--- config.mk ---
export PLATFORM = asap7
export DESIGN_NAME = dac_spi_tx
export DESIGN_NICKNAME = d
export VERILOG_FILES = /design/src/rtl/dac_spi_tx.sv
export SDC_FILE = /design/constraint.sdc
export NUM_CORES = 1
export LEC_CHECK = 0
export CORE_MARGIN = 1
export CORE_UTILIZATION = 45
export CORNER = BC
export CTS_CLUSTER_SIZE = 20
export DETAILED_ROUTE_END_ITERATION = 10
export DONT_BUFFER_PORTS = 1
export PLACE_DENSITY_LB_ADDON = 0.1
export SYNTH_ARGS = -nofsm -noshare
export SYNTH_HDL_FRONTEND = slang
export SYNTH_SLANG_ARGS = --single-unit
export TNS_END_PERCENT = 30
--- constraint.sdc ---
# times in ps, capacitances in fF
create_clock -name clk -period 480 [get_ports clk]
set_input_delay 24 -clock clk [delete_from_list [all_inputs] [get_ports clk]]
set_output_delay 24 -clock clk [all_outputs]
set_load 10 [all_outputs]
--- src/rtl/dac_spi_tx.sv ---
// Serial transmitter for a multi-channel DAC: sends {channel, code} MSB first
// inside a cs_n window, with a programmable sclk divider and idle polarity.
module dac_spi_tx #(
  parameter int CLK_DIV = 2,
  parameter int DATA_W  = 16,
  parameter int CH_W    = 2,
  parameter bit CPOL    = 1'b1
) (
  input  logic              clk,
  input  logic              rst,
  input  logic              in_valid,
  output logic              in_ready,
  input  logic [CH_W-1:0]   in_ch,
  input  logic [DATA_W-1:0] in_data,
  output logic              sclk,
  output logic              cs_n,
  output logic              sdo,
  output logic              done,
  output logic              busy
);

  localparam int FRAME_W = CH_W + DATA_W;
  localparam int DIV_W   = (CLK_DIV > 1) ? $clog2(CLK_DIV) : 1;
  localparam int BIT_W   = $clog2(FRAME_W);
  localparam logic [DIV_W-1:0] DIV_LAST = DIV_W'(CLK_DIV - 1);
  localparam logic [BIT_W-1:0] BIT_LAST = BIT_W'(FRAME_W - 1);

  typedef enum logic [2:0] {IDLE, SETUP, SHIFT, HOLD, GAP} state_e;

  state_e             state_q, state_d;
  logic [DIV_W-1:0]   div_q, div_d;
  logic [BIT_W-1:0]   bit_q, bit_d;
  logic [FRAME_W-1:0] shift_q, shift_d;
  logic               sclk_q, sclk_d;
  logic               cs_n_q, cs_n_d;
  logic               done_q, done_d;
  logic               busy_q, busy_d;
  logic               ready_q, ready_d;

  logic div_tc;
  logic lead_edge;
  logic accept;

  assign div_tc    = (div_q == DIV_LAST);
  // A toggle while sclk sits at its idle level moves it away: a sampling edge.
  assign lead_edge = (sclk_q == CPOL);
  assign accept    = in_valid && ready_q;

  // Next-state logic.
  // NOTE: every signal assigned in always_comb gets a default first so no latch is inferred.
  always_comb begin
    state_d = state_q;
    unique case (state_q)
      IDLE:    if (accept) state_d = SETUP;
      SETUP:   if (div_tc) state_d = SHIFT;
      SHIFT:   if (div_tc && !lead_edge && (bit_q == BIT_LAST)) state_d = HOLD;
      HOLD:    if (div_tc) state_d = GAP;
      GAP:     if (div_tc) state_d = IDLE;
      default: state_d = IDLE;
    endcase
  end

  // Datapath and registered-output next values.
  always_comb begin
    div_d   = '0;
    bit_d   = bit_q;
    shift_d = shift_q;
    sclk_d  = sclk_q;

    if ((state_q != IDLE) && !div_tc) div_d = div_q + 1'b1;

    if (accept) begin
      shift_d = {in_ch, in_data};
      bit_d   = '0;
    end

    if ((state_q == SHIFT) && div_tc) begin
      sclk_d = ~sclk_q;
      // sdo advances with the trailing edge, except after the last bit.
      if (!lead_edge && (bit_q != BIT_LAST)) begin
        shift_d = {shift_q[FRAME_W-2:0], 1'b0};
        bit_d   = bit_q + 1'b1;
      end
    end

    if (state_d == GAP) shift_d = '0;

    cs_n_d  = !(state_d inside {SETUP, SHIFT, HOLD});
    done_d  = (state_q == HOLD) && (state_d == GAP);
    busy_d  = (state_d != IDLE);
    ready_d = (state_d == IDLE);
  end

  // State and output registers; reset wins over any accept on the same edge.
  // NOTE: sequential state uses non-blocking assignments so all registers update together.
  always_ff @(posedge clk) begin
    if (rst) begin
      state_q <= IDLE;
      div_q   <= '0;
      bit_q   <= '0;
      shift_q <= '0;
      sclk_q  <= CPOL;
      cs_n_q  <= 1'b1;
      done_q  <= 1'b0;
      busy_q  <= 1'b0;
      ready_q <= 1'b0;
    end else begin
      state_q <= state_d;
      div_q   <= div_d;
      bit_q   <= bit_d;
      shift_q <= shift_d;
      sclk_q  <= sclk_d;
      cs_n_q  <= cs_n_d;
      done_q  <= done_d;
      busy_q  <= busy_d;
      ready_q <= ready_d;
    end
  end

  assign in_ready = ready_q;
  assign sclk     = sclk_q;
  assign cs_n     = cs_n_q;
  assign sdo      = shift_q[FRAME_W-1];
  assign done     = done_q;
  assign busy     = busy_q;

endmodule
# After elaboration in Yosys (flattened, before gate mapping)
# Cells that the tools add are included.
# totals
reg_bits	32
in_bits	21
out_inout_bits	6
elab_cells	52
# classes
n_reduce_logical	17
n_eq_ne	10
n_addsub	2
bitwise_logic	2
mux	12
# ops
cell	count
18-bit two-way mux	3
3-bit two-way mux	5
5-bit two-way mux	3
3-bit one-hot mux with 5 select lines	1
3-bit by 2-bit equality test with 1-bit output, second input constant	4
3-bit nonzero test	3
1-bit logical AND	7
3-bit by 1-bit equality test with 1-bit output, second input constant	2
3-bit equality test, second input constant	2
3-bit logical NOT	2
5-bit by 1-bit adder with 5-bit output, second input constant	1
5-bit equality test, second input constant	1
5-bit inequality test, second input constant	1
2-bit OR reduction	2
1-bit logical NOT	3
1-bit NOT	2
1-bit adder, second input constant	1

# Depth between registers and ports, before layout
# Gate-level depths: netlist (run 1).
# depth
depth_word	8
mapped_depth	6
depth_no_buf	4

# Least setup slack after synthesis (run 1)
# No wires, ideal clock.
# synth_path
kind	reg2reg
from	reg bit_q[1]
to	reg shift_q[0]
arrival_ps	162.8
path_buffers	2
required_ps	464.6
setup_ps	15.4
slack_ps	301.8
path_stages_with_launch	7
period_less_slack_ps	178.2
cell_sequence	DFFHQNx1 -> INVx2 -> OR5x1 -> BUFx6f -> NAND2x2 -> BUFx6f -> AND4x2
# synth_via
elab_chain_cells	6
elab_cells_between_ends	10
classes_between	eq/ne: 3; mux: 4; reduce/logical: 3
# synth_lines
item	line	text
start: declaration	32	logic [BIT_W-1:0] bit_q, bit_d;
start signal: assignment	110	bit_q <= bit_d;
5-bit equality test	56	SHIFT: if (div_tc && !lead_edge && (bit_q == BIT_LAST)) state_d = HOLD;
1-bit logical AND	56	
3-bit two-way mux	56	
3-bit one-hot mux with 5 select lines	53	unique case (state_q)
3-bit equality test	86	if (state_d == GAP) shift_d = '0;
2-bit OR reduction (no source line)	n/a	
end signal: assignment	111	shift_q <= shift_d;
end: declaration	33	logic [FRAME_W-1:0] shift_q, shift_d;
# Several ways; a longest one is shown, not always the timed one.
# A chain may end at the register's enable or synchronous reset.

# Worst setup path in the final report (run 1)
# Same ends and word-level chain as after synthesis.

==> impl_metrics.tcl, run 1 <==
set metrics [dict create \
    ios 27 \
    cts_repair_resize_count 0 \
    insertion_delay_ps 37 \
    slowest_stage "OR5x1" \
    powerDensity_nw_per_um2 7867 \
    die_area_um2 88.47 \
    ys_warn_count 1 \
    synth_common_cells "DFFHQNx1 (32), INVx1 (29), AND3x1 (22)" \
    numCtsBuffers 5 \
    final_antenna_net_count 0 \
    ys.flop_type "DFFHQNx1" \
    p_leak_nw 14.94 \
    route.m4.wl_um 39 \
    dieWidth_um 9.406 \
    numClockSinks 32 \
    cts_setup_buffers 0 \
    yosysTopAreaCell "DFFHQNx1" \
    grt_pass1_vias 1594 \
    start_util_pct 46.11 \
    cp-start-kind "flip-flop" \
    die_y_um 9.406 \
    finalMaxSlewViolations 0 \
    outcome "completed" \
    r2r_start "bit_q[1]" \
    syn_to_final_growth_pct 2.185 \
    tightest_slew_ps 122.2 \
    synth_top_area_share_pct 37.80 \
    synth_area_um2 24.68 \
    drive_gt1_share_pct 31.84 \
    grtUsageTotal_pct 6.407 \
    vias 1714 \
    ys_seq_area_share_pct 37.80 \
    place_ws_ps 254.8 \
    dr_wl_m3_um 209 \
    vdd_drop_max_mv 1.280 \
    path_cells "INVx2 -> OR5x1 -> NAND2x2 -> AND4x2" \
    cts-htree-levels 2 \
    antenna_cells 0 \
    num_rows 27 \
    r2r_slack_ps 253 \
    cts_max_path_buffers 2 \
    power_mw 0.1984 \
    reg2reg_depth 4 \
    grt_pass1_wl_um 721 \
    maxSlewHeadroom_pct 61.81 \
    crit_start "bit_q[1]" \
    drt_first_pass_iters 4 \
    required_ps 511 \
    drc 0 \
    grt-ovfl-total 0 \
    timing.critical_path.to "shift_q[0]" \
    setup_viol 0 \
    synthTopCellsByArea "DFFHQNx1 (38%), OA211x2 (9.9%), AO221x1 (8.3%)" \
    worstSetupEndpointType "flip-flop" \
    reg2reg_to "shift_q[0]" \
    fmax_mhz 4399 \
    hp-class "in -> reg" \
    postLayoutSetupSlackWorst_ps 252.7 \
    root_buffer "BUFx2" \
    path_max_fanout 20 \
    synth-seq-cells 32 \
    grt_max_degree 25 \
    final_util_pct 47.11 \
    syn_nets 206 \
    crit_arrival_ps 258 \
    hpwl_um 299 \
    core_um2 53.54 \
    postSynthAreaPerCell_um2 0.1334 \
    wl_m2_um 166 \
    criticalPathCategory "reg -> reg" \
    finalCritPeriodShare_pct 47.36 \
    io_buffers 0 \
    synth-async-reset-ratio_pct 0 \
    wirelength_um 442 \
    via_per_inst 7.356 \
    cts_tree "done" \
    fin_worst_skew_ps 2.852 \
    cap_violations 0 \
    drt_iter0_markers 67 \
    synth.most_common_cell "DFFHQNx1" \
    nets 199 \
    finalHoldViolCount 0 \
    detail_route.wl_per_cell_um 1.897 \
    synth_cell_type_count 35 \
    finalSetupTns_ps 0 \
    slowest_delay_ps 67 \
    clk_pin_slew_ps 22 \
    fin_crit_ps 227.3 \
    rsz0062_at_grt "false" \
    place.gp.congestion 0.5350 \
    syn_inst 185 \
]
## kinds of logic (layout without fill, tap and decap cells)
| logic type | after synthesis | after routing | share of synthesized area [%] |
|---|---|---|---|
| flops | 32 | 32 | 37.80 |
| buf+inv | 50 | 44 | 13.88 |
| simple gates | 53 | 53 | 21.56 |
| xor+xnor | 4 | 4 | 2.599 |
| compound gates | 46 | 46 | 24.16 |
## through the flow
| stage | instance area, um2 | std cells | hold slack, ps |
|---|---|---|---|
| 6_report | 25.22 | 233 | 2.758 |
| 5_1_grt | 25.22 | 233 | 1.830 |
| 4_1_cts | 25.22 | 233 | 2.441 |
| 3_5_place_dp | 24.45 | 223 | 20.92 |
| 3_3_place_gp | 24.45 | 223 | 20.64 |
| 2_1_floorplan | 24.68 | 185 | 35.21 |
## worst max-delay path: cells and delay by family (launching register included)
family                 cells  cell delay (ps)
and+or+nand+nor            3              151
DFF                        1               55
buffers and inverters      1                8
## cell type report
cell class / count / area (um2)
Fill cell: 292 / 28.31
Multi-Input combinational cell: 103 / 11.93
Sequential cell: 32 / 9.331
Tap cell: 54 / 1.575
Inverter: 33 / 1.531
Clock buffer: 8 / 0.6269
Timing Repair Buffer: 3 / 0.2333
## cells in the final DEF, fill, tap and decap left out, types with 2 or more instances in the layout
master    instances
OA21x2            2
OR3x1             2
AND5x1            3
OR5x1             2
AND2x2            3
NAND2x1           4
OA211x2          21
BUFx2             9
AND3x1           22
AO221x1          14
AND4x2            2
INVx1            29
INVx2             3
DFFHQNx1         32
XNOR2x2           4
NOR3x1            2
AO32x1            2
AO221x2           3
NOR2x1            5
## layer usage
layer  vias to the layer above  part of all wire, %  track usage [%]
M1                         648                    -                -
M6                           0                    0                0
M7                           -                    0                0
M5                           0                  5.9            2.970
M2                         913                   38            13.41
M3                         121                   47            12.48
M4                          32                  8.8            2.422
## repair_timing
| action | 4_1_cts | 5_1_grt |
|---|---|---|
| hold endpoints to repair | 10 | 0 |
| setup endpoints to repair | 0 | 0 |
| hold buffers | 2 | 0 |
## power breakdown
group	internal, mW	switching, mW	total, mW	leakage [nW]
Clock	0.0243	0.0341	0.0584	0.391
Sequential	0.107	0.00300	0.110	5.17
Combinational	0.0131	0.0169	0.0300	9.38
## sequential cells by signal, indices dropped and copies added, names as in the netlist
register	count
shift_q	18
bit_q	5
state_q	3
busy	1
cs_n	1
div_q	1
done	1
in_ready	1
sclk	1
## worst min path at each step
stage               cells after the start    endpoint  start
finish                                  2  state_q[2]    rst
detailed placement                      1  state_q[2]    rst
CTS                                     2  state_q[2]    rst
floorplan                               2  state_q[2]    rst
global route                            2  state_q[2]    rst
global placement                        1  state_q[2]    rst
Note: power is estimated with default switching activity, not from simulation.
==> run 2, diff against run 1 <==
==> constraint.sdc (replaced) <==
# times in ps, capacitances in fF
create_clock -name clk -period 240 [get_ports clk]
set_input_delay 12 -clock clk [delete_from_list [all_inputs] [get_ports clk]]
set_output_delay 12 -clock clk [all_outputs]
set_load 10 [all_outputs]
==> run 2 against run 1 <==
Register-to-register slack got worse by 200 ps. Wire length did not move. Sequential cell count did not move. Clock-buffer cell count unchanged. Critical endpoint unchanged. Largest cell class unchanged. Highest routed layer unchanged.
==> impl_metrics.tcl, run 2 (synthesized netlist as in run 1, its figures left out) <==
set metrics [dict create \
    outcome "completed" \
    ios 27 \
    holdCritStartpoint "rst" \
    numCtsBuffers 5 \
    die_area_um2 88.47 \
    top_usage_layer "M2" \
    whs_path_depth 3 \
    crit_arrival_ps 216 \
    largest_reg_flops 18 \
    antenna_cells 0 \
    p_leak_nw 15.49 \
    grt_pass1_wl_um 729 \
    finalHoldViolCount 0 \
    grt-ovfl-total 0 \
    clk_pin_slew_ps 21 \
    hpwl_um 299.5 \
    r2r_start "state_q[0]" \
    vdd_drop_max_mv 2.396 \
    die_y_um 9.406 \
    drc 0 \
    cp-start-kind "flip-flop" \
    worstSetupEndpointType "flip-flop" \
    final_cells 239 \
    cts_hold_buf 6 \
    hold_slack_ps 3.870 \
    power_mw 0.3986 \
    finalMaxSlewViolations 0 \
    cts_setup_buffers 0 \
    cts_tree "done" \
    grtUsageTotal_pct 6.499 \
    via_per_inst 7.385 \
    setup_viol 0 \
    drt_first_pass_iters 4 \
    place.gp.congestion 0.5240 \
    cts-htree-levels 2 \
    seqCellArea_um2 9.331 \
    hp-class "in -> reg" \
    final_cell_area_um2 25.69 \
    reg2reg_to "shift_q[0]" \
    numClockSinks 32 \
    top_register "shift_q" \
    core_um2 53.54 \
    fin_crit_ps 186.9 \
    vias 1765 \
    place_area_um2 24.63 \
    fmax_mhz 5350 \
    root_buffer "BUFx2" \
    final_antenna_net_count 0 \
    grt_pass1_vias 1611 \
    drt_iter0_markers 73 \
    insertion_delay_ps 37 \
    dp.cells 225 \
    nets 205 \
    multiInputGateArea_um2 11.93 \
    criticalPathCategory "reg -> reg" \
    final_common_cell "DFFHQNx1" \
    wirelength_um 442 \
    drive_gt1_share_pct 34.05 \
    tightest_slew_ps 121.9 \
    cts_max_path_buffers 2 \
    required_ps 269 \
    finalCritPeriodShare_pct 77.88 \
    io_buffers 0 \
    dieWidth_um 9.406 \
    path_max_fanout 22 \
    groute.layer.m2.usage_pct 13.39 \
    r2r_slack_ps 53 \
    finalSetupTns_ps 0 \
    num_rows 27 \
    syn_to_final_growth_pct 4.076 \
    cts_repair_resize_count 0 \
    maxSlewHeadroom_pct 61.90 \
    fillers 269 \
    fin_worst_skew_ps 3.074 \
    powerDensity_nw_per_um2 15520 \
    final_cell_mix "DFFHQNx1 (32), INVx1 (29), AND3x1 (22)" \
    reg2reg_depth 4 \
    start_util_pct 46.11 \
    use_m3_pct 13.19 \
    grt_max_degree 25 \
    detail_route.wl_per_cell_um 1.849 \
    rsz0062_at_grt "false" \
    cap_violations 0 \
    reg.largest.list "shift_q: 18 flops, bit_q: 5 flops, state_q: 3 flops" \
    use_m4_pct 2.003 \
    hold-path-endpoint "done" \
]
-- run 2: changes by cell type in the layout (fill, tap and decap cells not counted), sizes merged --
cell  delta
BUF      +6
-- run 2: worst max-delay path, cell delays in order (launching register included) --
cell and delay [ps]:
DFFHQNx1 59, AND2x4 26, AND3x4 31, NAND2x2 30, AND4x2 31
-- run 2: how the worst max path moves through the flow --
stage | end | cells past startpoint | slack [ps] | startpoint
after CTS | shift_q[0] | 4 | 55 | state_q[0]
after floorplan | shift_q[0] | 6 | 62 | bit_q[1]
after global routing | shift_q[0] | 4 | 46 | state_q[0]
after global placement | shift_q[0] | 4 | 54 | state_q[0]
final | shift_q[0] | 4 | 53 | state_q[0]
after detailed placement | shift_q[0] | 4 | 53 | state_q[0]
-- run 2: power by group --
| group | internal [mW] | switching, mW |
|---|---|---|
| Sequential | 0.214 | 0.00582 |
| Clock | 0.0486 | 0.0684 |
| Combinational | 0.0270 | 0.0347 |
-- run 2: metal layers --
metal  vias up  wire [um]
M7           -          0
M6           0          0
M5           0         26
M4          33         39
M3         129        218
M2         943        158
M1         660          -
-- run 2: through the flow --
| step | worst slack (ps) | utilization, % |
|---|---|---|
| after floorplan | 61.83 | - |
| after global placement | 53.53 | 46.00 |
| after detailed placement | 52.79 | 46.00 |
| after CTS | 54.85 | 47.98 |
| after global routing | 45.93 | 47.98 |
| final | 53.08 | 47.98 |
-- run 2: area by class of cell --
class                           instances  area share [%]
Sequential cell                        32           36.32
Clock buffer                            8           2.440
Tap cell                               54           6.129
Multi-Input combinational cell        103           46.42
Inverter                               33           5.959
Timing Repair Buffer                    9           2.724
==> run 3, diff against run 2 <==
==> constraint.sdc (replaced) <==
# times in ps, capacitances in fF
create_clock -name clk -period 180 [get_ports clk]
set_input_delay 9 -clock clk [delete_from_list [all_inputs] [get_ports clk]]
set_output_delay 9 -clock clk [all_outputs]
set_load 10 [all_outputs]
==> run 3 against run 2 <==
Wire length is 5.9% higher. Critical path depth grew 1. Final area increased by 7.0%. Combinational power up 48%. Non-clock buffer count is 17 higher. Utilization rose by 3.3 points. Power rose by 39%. Die area did not move. Cell count rose by 6.7%. Largest power group unchanged.
==> impl_metrics.tcl, run 3 (synthesized netlist as in run 1, its figures left out) <==
set metrics [dict create \
    outcome "completed" \
    final_antenna_net_count 0 \
    dieWidth_um 9.406 \
    place_area_um2 25.79 \
    grt_pass1_vias 1697 \
    insertion_delay_ps 37 \
    vias 1805 \
    multiInputGateArea_um2 11.93 \
    start_util_pct 46.11 \
    cts-htree-levels 2 \
    detail_route.wl_per_cell_um 1.835 \
    final_cell_mix "INVx1 (29), DFFHQNx1 (29), AND3x1 (22)" \
    hp-class "in -> reg" \
    die_y_um 9.406 \
    grt_max_degree 23 \
    ios 27 \
    final_util_pct 51.33 \
    grtUsageTotal_pct 6.555 \
    finalMaxSlewViolations 0 \
    slowest_delay_ps 56 \
    reg.largest.list "shift_q: 18 flops, bit_q: 5 flops, state_q: 3 flops" \
    finalHoldViolCount 0 \
    fin_worst_skew_ps 3.790 \
    path_cells "NOR2x2 -> AND3x4 -> NAND2x2 -> BUFx6f -> OA211x2" \
    postLayoutSetupSlackWorst_ps 6.400 \
    io_buffers 0 \
    top_register "shift_q" \
    drc 0 \
    crit_arrival_ps 203 \
    nets 222 \
    vdd_drop_max_mv 4.242 \
    largest_reg_flops 18 \
    numCtsBuffers 5 \
    cap_violations 0 \
    fmax_mhz 5760 \
    final_cell_area_um2 27.48 \
    power_mw 0.5559 \
    antenna_cells 0 \
    grt-ovfl-total 0 \
    drive_gt1_share_pct 40.80 \
    die_area_um2 88.47 \
    syn_to_final_growth_pct 11.34 \
    tightest_slew_ps 65.47 \
    setup_viol 0 \
    fillers 293 \
    wirelength_um 468 \
    clk_pin_slew_ps 21 \
    fin_crit_ps 173.6 \
    grt_pass1_wl_um 738 \
    required_ps 209 \
    cts_max_path_buffers 2 \
    num_rows 27 \
    cts_tree "done" \
    drt_iter0_markers 45 \
    hpwl_um 324.2 \
    maxSlewHeadroom_pct 79.54 \
    root_buffer "BUFx2" \
    finalSetupTns_ps 0 \
    seqCellArea_um2 9.375 \
    p_leak_nw 18.46 \
    core_um2 53.54 \
    finalCritPeriodShare_pct 96.44 \
    worstSetupEndpointType "flip-flop" \
    numClockSinks 32 \
    place_ws_ps -8.335 \
    cp-start-kind "flip-flop" \
    path_max_fanout 22 \
    via_per_inst 7.078 \
    rsz0062_at_grt "false" \
    place.gp.congestion 0.5111 \
    drt_first_pass_iters 5 \
    slowest_stage "DFFHQNx2" \
    criticalPathCategory "reg -> reg" \
    powerDensity_nw_per_um2 20230 \
]
## run 3: layout make-up
cell class                      count  area share, %
Multi-Input combinational cell    103          43.40
Sequential cell                    32          34.11
Timing Repair Buffer               26          8.753
Tap cell                           54          5.729
Inverter                           33          5.570
Clock buffer                        7          2.440
## run 3: power breakdown
part / switching, mW / internal, mW / leakage (nW)
Combinational: 0.0487 / 0.0425 / 12.7
Clock: 0.0897 / 0.0818 / 0.489
Sequential: 0.00723 / 0.286 / 5.30
Total: 0.146 / 0.410 / 18.5
## run 3: final timing paths
path | start | depth (start not counted) | slack (ps) | end
worst max register to register | state_q[1] | 5 | 6 | shift_q[2]
worst min register to register | shift_q[1] | 2 | 49 | shift_q[2]
worst max-delay path | state_q[1] | 5 | 6 | shift_q[2]
worst min-delay path | rst | 3 | 2 | state_q[0]
## run 3: layer usage
| metal | wire length [um] | global-route usage, % | share of wire (%) |
|---|---|---|---|
| M7 | 0 | 0 | 0 |
| M4 | 35 | 2.003 | 7.5 |
| M6 | 0 | 0 | 0 |
| M5 | 24 | 2.483 | 5.1 |
| M3 | 234 | 13.98 | 50 |
| M2 | 174 | 13.21 | 37 |
## run 3: repair_timing
action	CTS	global route
setup buffers	2	2
endpoints found under the hold margin	10	0
resized for setup	3	0
pin swaps	1	0
setup endpoints to repair	18	13
hold buffers	7	0
## run 3: critical path, delay by kind of cell, from the launching register on
kind / cells / cell delay (ps)
compound gates: 1 / 20
simple gates: 3 / 67
buf+inv: 1 / 19
flops: 1 / 56
## run 3: stage by stage
stage / std cells / hold WS (ps)
6_report: 255 / 2.230
5_1_grt: 255 / 0.6712
4_1_cts: 253 / 1.335
3_5_place_dp: 237 / 5.642
3_3_place_gp: 237 / 5.608
2_1_floorplan: 185 / 20.21
